[config.mk]
export PLATFORM = asap7
export DESIGN_NAME = bpu_dyn
export DESIGN_NICKNAME = d
export VERILOG_FILES = /design/src/rtl/bpu_dyn.sv
export SDC_FILE = /design/constraint.sdc
export NUM_CORES = 1
export LEC_CHECK = 0
export BUFFER_PORTS_ARGS = -buffer_cell BUFx2_ASAP7_75t_R
export CAP_MARGIN = 0
export CORE_UTILIZATION = 61
export CORNER = BC
export DETAILED_ROUTE_END_ITERATION = 16
export PLACE_DENSITY_LB_ADDON = 0.2
export SYNTH_ARGS = -nofsm -noshare
export SYNTH_HDL_FRONTEND = slang
export SYNTH_SLANG_ARGS = --single-unit
[constraint.sdc]
# times in ps, capacitances in fF
create_clock -name clk -period 370 [get_ports clk]
set_input_delay 37 -clock clk [delete_from_list [all_inputs] [get_ports clk]]
set_output_delay 37 -clock clk [all_outputs]
set_load 0.5 [all_outputs]
[src/rtl/bpu_dyn.sv]
// Dynamic next-PC predictor: 2-bit counter table for conditional branches plus a
// circular return-address stack for JALR returns; flush redirect always wins.
module bpu_dyn #(
  parameter int XLEN      = 32,
  parameter int BHT_IDX_W = 6,
  parameter int RAS_DEPTH = 4
) (
  input  logic            clk,
  input  logic            rst,
  input  logic            if_valid,
  input  logic [XLEN-1:0] pc,
  input  logic [31:0]     imm,
  input  logic [6:0]      opcode,
  input  logic [4:0]      rd,
  input  logic [4:0]      rs1,
  input  logic            flush_flag,
  input  logic [XLEN-1:0] flush_addr,
  input  logic            upd_valid,
  input  logic [XLEN-1:0] upd_pc,
  input  logic            upd_taken,
  output logic            pred_taken,
  output logic [XLEN-1:0] pc_pred
);

  localparam logic [6:0] OP_JAL    = 7'b1101111;
  localparam logic [6:0] OP_JALR   = 7'b1100111;
  localparam logic [6:0] OP_BRANCH = 7'b1100011;
  localparam int BHT_DEPTH = 1 << BHT_IDX_W;
  localparam int PTR_W     = $clog2(RAS_DEPTH);
  localparam int CNT_W     = $clog2(RAS_DEPTH + 1);

  function automatic logic is_link(input logic [4:0] r);
    return (r == 5'd1) || (r == 5'd5);
  endfunction

  logic [1:0]      bht_r [BHT_DEPTH];
  logic [XLEN-1:0] ras_r [RAS_DEPTH];
  logic [PTR_W-1:0] top_r;
  logic [CNT_W-1:0] count_r;

  logic [XLEN-1:0]      imm_ext_s;
  logic [XLEN-1:0]      target_s;
  logic [XLEN-1:0]      link_addr_s;
  logic [BHT_IDX_W-1:0] rd_idx_s;
  logic [BHT_IDX_W-1:0] wr_idx_s;
  logic [1:0]           ctr_s;
  logic is_jal_s, is_jalr_s, is_branch_s;
  logic rd_link_s, rs1_link_s;
  logic ret_form_s, pop_s, swap_s, push_s;
  logic ras_en_s, ras_empty_s;

  assign imm_ext_s   = XLEN'($signed(imm));
  assign target_s    = pc + imm_ext_s;
  assign link_addr_s = pc + XLEN'(3'd4);
  assign rd_idx_s    = pc[BHT_IDX_W+1:2];
  assign wr_idx_s    = upd_pc[BHT_IDX_W+1:2];
  assign ctr_s       = bht_r[rd_idx_s];

  assign is_jal_s    = (opcode == OP_JAL);
  assign is_jalr_s   = (opcode == OP_JALR);
  assign is_branch_s = (opcode == OP_BRANCH);
  assign rd_link_s   = is_link(rd);
  assign rs1_link_s  = is_link(rs1);

  // Return form covers plain returns and coroutine swaps; rd == rs1 link is a call only
  assign ret_form_s  = is_jalr_s && rs1_link_s && !(rd_link_s && (rd == rs1));
  assign pop_s       = ret_form_s && !rd_link_s;
  assign swap_s      = ret_form_s && rd_link_s;
  assign push_s      = (is_jal_s || is_jalr_s) && rd_link_s && !swap_s;
  assign ras_en_s    = if_valid && !flush_flag;
  assign ras_empty_s = (count_r == CNT_W'(0));

  // Next-PC selection in fixed priority order
  always_comb begin
    pred_taken = 1'b0;
    pc_pred    = link_addr_s;
    if (flush_flag) begin
      pred_taken = 1'b0;
      pc_pred    = flush_addr;
    end else if (is_jal_s) begin
      pred_taken = 1'b1;
      pc_pred    = target_s;
    end else if (ret_form_s && !ras_empty_s) begin
      pred_taken = 1'b1;
      pc_pred    = ras_r[top_r];
    end else if (is_branch_s && ctr_s[1]) begin
      pred_taken = 1'b1;
      pc_pred    = target_s;
    end else begin
      pred_taken = 1'b0;
      pc_pred    = link_addr_s;
    end
  end

  // Counter training from EX; reset wins over a simultaneous update
  always_ff @(posedge clk) begin
    if (rst) begin
      for (int i = 0; i < BHT_DEPTH; i++) begin
        bht_r[i] <= 2'b01;
      end
    end else if (upd_valid) begin
      if (upd_taken && (bht_r[wr_idx_s] != 2'b11)) begin
        bht_r[wr_idx_s] <= bht_r[wr_idx_s] + 2'b01;
      end else if (!upd_taken && (bht_r[wr_idx_s] != 2'b00)) begin
        bht_r[wr_idx_s] <= bht_r[wr_idx_s] - 2'b01;
      end
    end
  end

  // Circular RAS: pushes overwrite the oldest slot once full, pops on empty are ignored
  always_ff @(posedge clk) begin
    if (rst) begin
      top_r   <= PTR_W'(0);
      count_r <= CNT_W'(0);
      for (int i = 0; i < RAS_DEPTH; i++) begin
        ras_r[i] <= XLEN'(0);
      end
    end else if (ras_en_s) begin
      if (swap_s && !ras_empty_s) begin
        ras_r[top_r] <= link_addr_s;
      end else if (push_s || swap_s) begin
        top_r <= top_r + PTR_W'(1);
        ras_r[top_r + PTR_W'(1)] <= link_addr_s;
        if (count_r != CNT_W'(RAS_DEPTH)) begin
          count_r <= count_r + CNT_W'(1);
        end
      end else if (pop_s && !ras_empty_s) begin
        top_r   <= top_r - PTR_W'(1);
        count_r <= count_r - CNT_W'(1);
      end
    end
  end

endmodule

-- Word level (Yosys, flattened, before mapping)
Memories as Yosys holds them, arrays and structs flattened. A register that Yosys moved wholly into a read port is not among the register bits.
Index checks and enable logic that the tools add are counted.
- multiplexer cells: 45
- bitwise logic cells: 2
- reductions and logical operators: 32
- eq/ne operators: 11
- add/sub/neg operators: 8
- operators by type and width (kind ; number):
    $mux W32 ; 6
    $reduce_or A32 Y1 ; 2
    $add A32 B3 Y32 const B ; 1
    $add A32 B32 Y32 ; 1
    $mux W1 ; 27
    $eq A7 B7 Y1 const B ; 3
    $mux W2 ; 8
    $logic_and A1 B1 Y1 ; 14
    $eq A5 B1 Y1 const B ; 2
    $eq A5 B3 Y1 const B ; 2
    $mux W3 ; 3
    $logic_not A1 Y1 ; 6
    $mux W6 ; 1
    $eq A5 B5 Y1 ; 1
    $add A2 B1 Y2 const B ; 2
    $logic_or A1 B1 Y1 ; 4
    $reduce_and A4 Y1 ; 1
    $reduce_bool A2 Y1 ; 2
    $sub A2 B1 Y2 const B ; 2
    $add A3 B1 Y3 const B ; 1
    $logic_not A3 Y1 ; 1
    $ne A3 B3 Y1 const B ; 1
    $reduce_and A3 Y1 ; 1
    $sub A3 B1 Y3 const B ; 1
    other kinds (5) ; 5
- output and inout bits: 33
- word-level logic and storage cells: 102
- register bits after elaboration: 5
- input port bits: 151
- memories kept: 2
- RAM bits: 256
- memories (memory ; words ; width ; read ports ; clocked after memory_dff ; write ports ; RTL line ; text):
    bht_r ; 64 ; 2 ; 2 ; 0 ; 64 ; 36 ; logic [1:0] bht_r [BHT_DEPTH];
    ras_r ; 4 ; 32 ; 1 ; 1 ; 4 ; 37 ; logic [XLEN-1:0] ras_r [RAS_DEPTH];

-- Logic depth before layout (Yosys ltp)
Gate-level depths: netlist (run 1).
- word-level depth: 16
- depth in mapped cells: 14
- depth with buffers taken out: 11

-- Worst setup path after synthesis (run 1)
No wires, ideal clock.
- path kind: input port to output port
- start point: input pc[2]
- end point: output pc_pred[21]
- arrival time: 286.1 ps
- buffers on the path: 3
- setup slack: 46.9 ps
- stages on the path: 11
- path through: BUFx2 BUFx2 OA211x2 OR3x1 AND3x1 OA33x2 NAND3x1 AND2x2 BUFx2 AND3x1 OA22x2
- cells in the longest elaborated chain, start to end: 6
- elaborated cells between the ends (all ways): 8
- RTL lines (element ; RTL line ; text):
    start: declaration ; 11 ; input logic [XLEN-1:0] pc,
    parallel branches: the longest is 4 deep, another holds $add A32 B3 Y32 ; - ;
    $mux W32 * ; 80 ; end else if (is_jal_s) begin
    $mux W32 * ; 77 ; if (flush_flag) begin
    end: declaration ; 22 ; output logic [XLEN-1:0] pc_pred
Mark *: on every way between the ends.

==> flow_summary.ini, run 1 <==
[timing]
period_share = 1.04
skew_ps = 8.69
final_hold_viol_count = 0
relSlewSlack = 0.497
fmax_mhz = 2600
setup_viol = 32
rsz0062_at_grt = yes
layout_setup_ws_ps = -14.8
fin_crit_ps = 385
drv_slew = 0
worst_slew_pin_slew_ps = 161

[critical_path]
critPathKind = reg2out
worstSetupEndpointType = primary output
arrival_ps = 348
crit_path_end = pc_pred[3]
slowest_delay_ps = 45
timing.rr.start = bht_r[25][1]$_SDFFCE_PN0P_
r2r_slack_ps = 31
r2r-end = bht_r[15][1]$_SDFFCE_PN0P_
path_cells = NAND2x1 > OA211x2 > OR3x1 > AND3x1 > OA33x2 > NAND3x2 > BUFx6f > BUFx6f > NAND2x1 > OA211x2 > OA21x2 > BUFx3
startpoint_type = flip-flop
startpoint = bht_r[61][1]$_SDFFCE_PN0P_
cp_slowest_cell = DFFHQNx1
path_max_fanout = 5
required_ps = 333
reg2reg_depth = 11

[clocking]
clkLatencyLatePin_ps = 79
cts_num_sinks = 263
path_clk_slew_ps = 13
clk_path_buf_depth = 3
root_buffer = BUFx4
htreeDepth = 1
cts_tree = built
cts_buffers = 30

[detailed_routing]
wire_per_inst_um = 2.78
dr.pass1.iters = 4
post-route-drc-count = 0
drt_wl_total_um = 7180
drt_first_iter_violations = 693
ant_nets = 0
num_vias = 22200
vias_per_cell = 8.59

[power]
clkPwrFrac = 0.349
intPower_mw = 1.82
pwr-share-seq = 0.428
combPwrFrac = 0.223
p_per_area_mw_per_mm2 = 8480
vdd_drop_max_mv = 5.67
swShare = 0.277
total_power_mw = 2.52
leakage_nw = 210
power.switching_mw = 0.698

[synthesis]
synth.area.top_cells = DFFHQNx1, NAND2x1, OR3x1
synth.largest_area_cell = DFFHQNx1
ys_warn_count = 1
ys_async_sr_fraction = 0
syn_area_um2 = 274
synth.distinct_cells = 44
synth-seq-cells = 263
synthCells = 2272
avgSynthCellArea_um2 = 0.121
seq_area_frac_synth = 0.280
synth_top_area_frac = 0.280
synth_fp_nets = 2424
ys.flop_type = DFFHQNx1

[final_layout]
drive_above_1_share = 0.402
area_growth_pct = 8.47
fin_nets = 2561
num_antenna_cells = 0
multi_input_area_um2 = 175
seqCellArea_um2 = 76.7
stdcell_area_um2 = 297
fillCellCount = 2383

[placement]
io_buffers = 157
routabilityCongestion = 0.615
dp_hpwl_um = 5140
place_area_um2 = 285

[min_path]
min-delay-path-class = in2reg

[floorplanning]
ios = 184
die_y_um = 23.2
die_w_um = 23.2
fp.coreArea_um2 = 445
start_util = 0.616
dieArea_um2 = 538
rows = 78

[run_status]
violations = negative setup slack
status = finished with violations

[global_routing]
grt_first_pass_wirelength_um = 10800
first_global_vias = 20000
groute.usage.overall = 0.156
overflow = 0
grt_max_degree = 100

[flow_run]
maxCapViolCount = 0
==> metrics by stage <==
stage	setup WS [ps]	hold WS, ps	setup TNS [ps]	util	cells
finish	-14.8	5.08	-335	0.668	2584
global route	-24.9	0.0717	-638	0.668	2584
CTS	-12.8	0.114	-280	0.667	2578
detailed placement	0.320	35.4	0	0.641	2490
global placement	2.11	35.4	0	0.641	2490
floorplan	46.9	34.5	0	-	2272
==> power by group through the flow <==
stage / logic [mW] / clock network [mW] / registers (mW)
floorplan: 0.431 / 0 / 1.11
global placement: 0.542 / 0 / 1.11
detailed placement: 0.545 / 0 / 1.11
CTS: 0.554 / 0.877 / 1.08
global route: 0.577 / 0.914 / 1.08
finish: 0.561 / 0.878 / 1.08
==> layout make-up <==
type,instances,area share
multi-input cells,1654,0.591
inverters,162,0.0240
clock buffers,51,0.0250
well taps,156,0.0153
flip-flops and latches,263,0.258
repair buffers,298,0.0868
==> logic make-up (layout without fill, tap and decap cells) <==
logic type / after synthesis / count (layout) / synth area share
and+or+nand+nor: 789 / 790 / 0.259
AOI/OAI and AO/OA: 735 / 736 / 0.309
buffers and inverters: 357 / 511 / 0.0812
DFF: 263 / 263 / 0.280
xor gates and xnor gates: 91 / 91 / 0.0533
adders and majority gates: 37 / 37 / 0.0180
==> state kept, by name, summed over array words and instances, names as in the netlist, named ones only <==
| signal | cells |
|---|---|
| bht_r | 128 |
| count_r | 3 |
| ras_r | 128 |
| top_r | 2 |
==> synthesized netlist by cell type (55+ instances only) <==
master	n
INVx1	161
AND3x1	70
AO21x1	160
OA21x2	146
DFFHQNx1	263
AND2x2	153
BUFx2	171
OR3x1	173
OA211x2	112
NOR2x1	55
OAI21x1	125
NAND2x1	236
==> cells in the final DEF (no fill, tap or decap), types with 5 or more instances in the layout <==
cell,synthesis,layout
NOR2x1,55,55
INVx1,161,160
AND3x1,70,68
AO31x2,9,9
OAI21x1,125,125
OR2x2,37,37
BUFx4f,2,10
OR4x1,23,23
OA211x2,112,112
XOR2x2,42,42
AND5x1,10,10
MAJx2,36,36
AND4x1,19,19
BUFx8,0,28
OA21x2,146,146
AO221x1,25,25
OAI22x1,32,32
NAND2x1,236,235
BUFx2,171,176
AO22x1,5,5
BUFx3,13,95
AND2x2,153,152
AOI21x1,12,12
OR3x1,173,173
AOI211x1,16,16
OA22x2,22,22
AOI22x1,10,10
DFFHQNx1,263,262
BUFx6f,9,34
XNOR2x2,49,49
AO21x1,160,160
AO32x1,46,46
==> per-layer routing <==
metal  track usage  up-vias  routed length, um
M7         0.00116        -                 12
M6               0        6                  1
M5          0.0356        8                251
M4          0.0273      219                816
M3           0.356     1612               3840
M2           0.329    12100               2260
M1               -     8286                  -
==> worst min path at each step <==
stage	startpoint	to	slack [ps]	cells past startpoint
final	pc[31]	ras_r[2][31]$_SDFFCE_PN0P_	5	4
after global routing	pc[16]	ras_r[0][16]$_SDFFCE_PN0P_	0.07	3
after CTS	pc[15]	ras_r[2][15]$_SDFFCE_PN0P_	0.1	3
after detailed placement	ras_r[3][1]$_DFFE_PP_	ras_r[3][1]$_DFFE_PP_	35	1
after global placement	ras_r[3][10]$_DFFE_PP_	ras_r[3][10]$_DFFE_PP_	35	1
after floorplan	ras_r[3][0]$_DFFE_PP_	ras_r[3][0]$_DFFE_PP_	35	1
==> worst max-delay path, delay by kind of cell (launching register included) <==
family / cells / cell delay [ps]
AO/OA/AOI/OAI: 4 / 104
buffers and inverters: 3 / 46
flip-flops: 1 / 45
AND/OR/NAND/NOR: 5 / 71
==> repair_timing <==
action	in CTS	in global routing
endpoints found under the hold margin	54	11
setup endpoints to repair	32	33
gates resized for setup	23	4
gates cloned	5	0
pin swaps	16	7
hold buffers	16	6
setup buffers	16	0
Power figures use the tool's default switching activity.
==> run 2: changes to the inputs <==
CORE_UTILIZATION = 66   (was 61)
clock period = 480 ps   (was 370 ps; I/O delays follow)
==> run 2 against run 1 <==
Effect of this change: the flow now finishes without violations; largest cell class unchanged; clock power fell by 22%; register-to-register slack better by 120 ps; utilization grew 3.0 points; setup slack improved by 55 ps; wire length down 4.0%; critical endpoint is now pc_pred[4].
==> flow_summary.ini, run 2 (synthesized netlist as in run 1, its figures left out) <==
[clocking]
cts_num_sinks = 263
htreeDepth = 1
clkLatencyLatePin_ps = 79
cts_buffers = 30
clk_path_buf_depth = 3
cts_setup_buffers = 0
path_clk_slew_ps = 13
root_buffer = BUFx4
cts_tree = built

[final_layout]
stdcell_area_um2 = 287
reg_top3 = bht_r (128), ras_r (128), count_r (3)
fin_nets = 2464
area_growth_pct = 4.86
drive_above_1_share = 0.376
mostFrequentLayoutCells = DFFHQNx1, NAND2x1, OR3x1
num_antenna_cells = 0
final_common_cell = DFFHQNx1

[floorplanning]
rows = 75
dieArea_um2 = 500
die_y_um = 22.4
start_util = 0.666
fp.coreArea_um2 = 411
ios = 184
die_w_um = 22.4

[detailed_routing]
drt_first_iter_violations = 565
num_vias = 21600
wire_per_inst_um = 2.78
dr.pass1.iters = 4
m2_length_um = 2080
ant_nets = 0
route.m3.wl_um = 3750
drt_wl_total_um = 6890
vias_per_cell = 8.70
m4_length_um = 725
post-route-drc-count = 0

[timing]
fin_crit_ps = 440
rsz0062_at_grt = no
worst_slew_pin_slew_ps = 172
setup_tns_ps = 0
setup_viol = 0
drv_slew = 0
final_hold_viol_count = 0
fmax_mhz = 2270
period_share = 0.916
relSlewSlack = 0.462
skew_ps = 6.54

[placement]
dp_hpwl_um = 4830
io_buffers = 157
routabilityCongestion = 0.611
place_area_um2 = 279

[global_routing]
m2_usage = 0.322
overflow = 0
first_global_vias = 19700
use_m3 = 0.374
busiest_layer = M3
grt_max_degree = 104
use_m4 = 0.0253
grt_first_pass_wirelength_um = 10400
groute.usage.overall = 0.160

[run_status]
status = completed

[critical_path]
reg2reg_depth = 7
path_max_fanout = 35
arrival_ps = 392
startpoint_type = flip-flop
r2r_slack_ps = 152
worstSetupEndpointType = primary output
required_ps = 432
critPathKind = reg2out

[power]
p_per_area_mw_per_mm2 = 6710
leakage_nw = 198
total_power_mw = 1.93
vdd_drop_max_mv = 3.57

[min_path]
holdPathStages = 3
min-delay-path-class = in2reg

[flow_run]
maxCapViolCount = 0
run 2: changes by cell type in the layout (fill, tap and decap cells not counted), moves of 2 or more:
cell and change:
BUFx4f -3, AND3x1 +2, AND3x2 -2, BUFx3 -72, BUFx6f -15, NAND2x2 -2, BUFx2 -4
run 2: per-layer routing:
metal | part of all wire | vias to the layer above
M7 | 0 | -
M6 | 0 | 0
M5 | 0.048 | 0
M4 | 0.11 | 231
M3 | 0.54 | 1584
M2 | 0.30 | 11700
M1 | - | 8088
run 2: power by group:
part	switching, mW	internal (mW)
sequential	0.00155	0.830
clock	0.299	0.385
combinational	0.232	0.181
total	0.532	1.39
run 2: final timing paths:
check / start / endpoint
setup / recovery: flip-flop / pc_pred[4]
hold / removal: pc[14] / ras_r[0][14]$_SDFFCE_PN0P_
setup reg to reg: count_r[1]$_SDFFE_PP0P_ / ras_r[3][8]$_DFFE_PP_
hold reg to reg: ras_r[3][9]$_DFFE_PP_ / ras_r[3][9]$_DFFE_PP_
run 2: metrics by stage:
| stage | worst slack, ps | hold WS, ps | util | instances |
|---|---|---|---|---|
| 2_1_floorplan | 135 | 34.5 | - | 2272 |
| 3_3_place_gp | 61.3 | 35.3 | 0.679 | 2426 |
| 3_5_place_dp | 56.7 | 35.3 | 0.679 | 2426 |
| 4_1_cts | 45.0 | 1.77 | 0.698 | 2482 |
| 5_1_grt | 27.8 | 0.747 | 0.698 | 2482 |
| 6_report | 40.2 | 4.35 | 0.698 | 2482 |
run 2: worst max-delay path: stages (launching register included):
cell      delay, ps
DFFHQNx1         36
BUFx3            38
INVx1            74
OA211x2          61
OA211x2          23
AO21x1           16
OR4x1            29
OA21x2           15
BUFx2            14
run 2: layout make-up:
cell class | instances | area [um2]
multi-input cells | 1652 | 175
well taps | 150 | 4.37
fillers | 2210 | 124
repair buffers | 203 | 16.5
flip-flops and latches | 263 | 76.7
clock buffers | 52 | 7.52
inverters | 162 | 7.13
run 2: what timing repair did:
action                    in CTS  in global routing
hold endpoints to repair       5                  0
hold buffers                   4                  0
resized for setup              0                  0
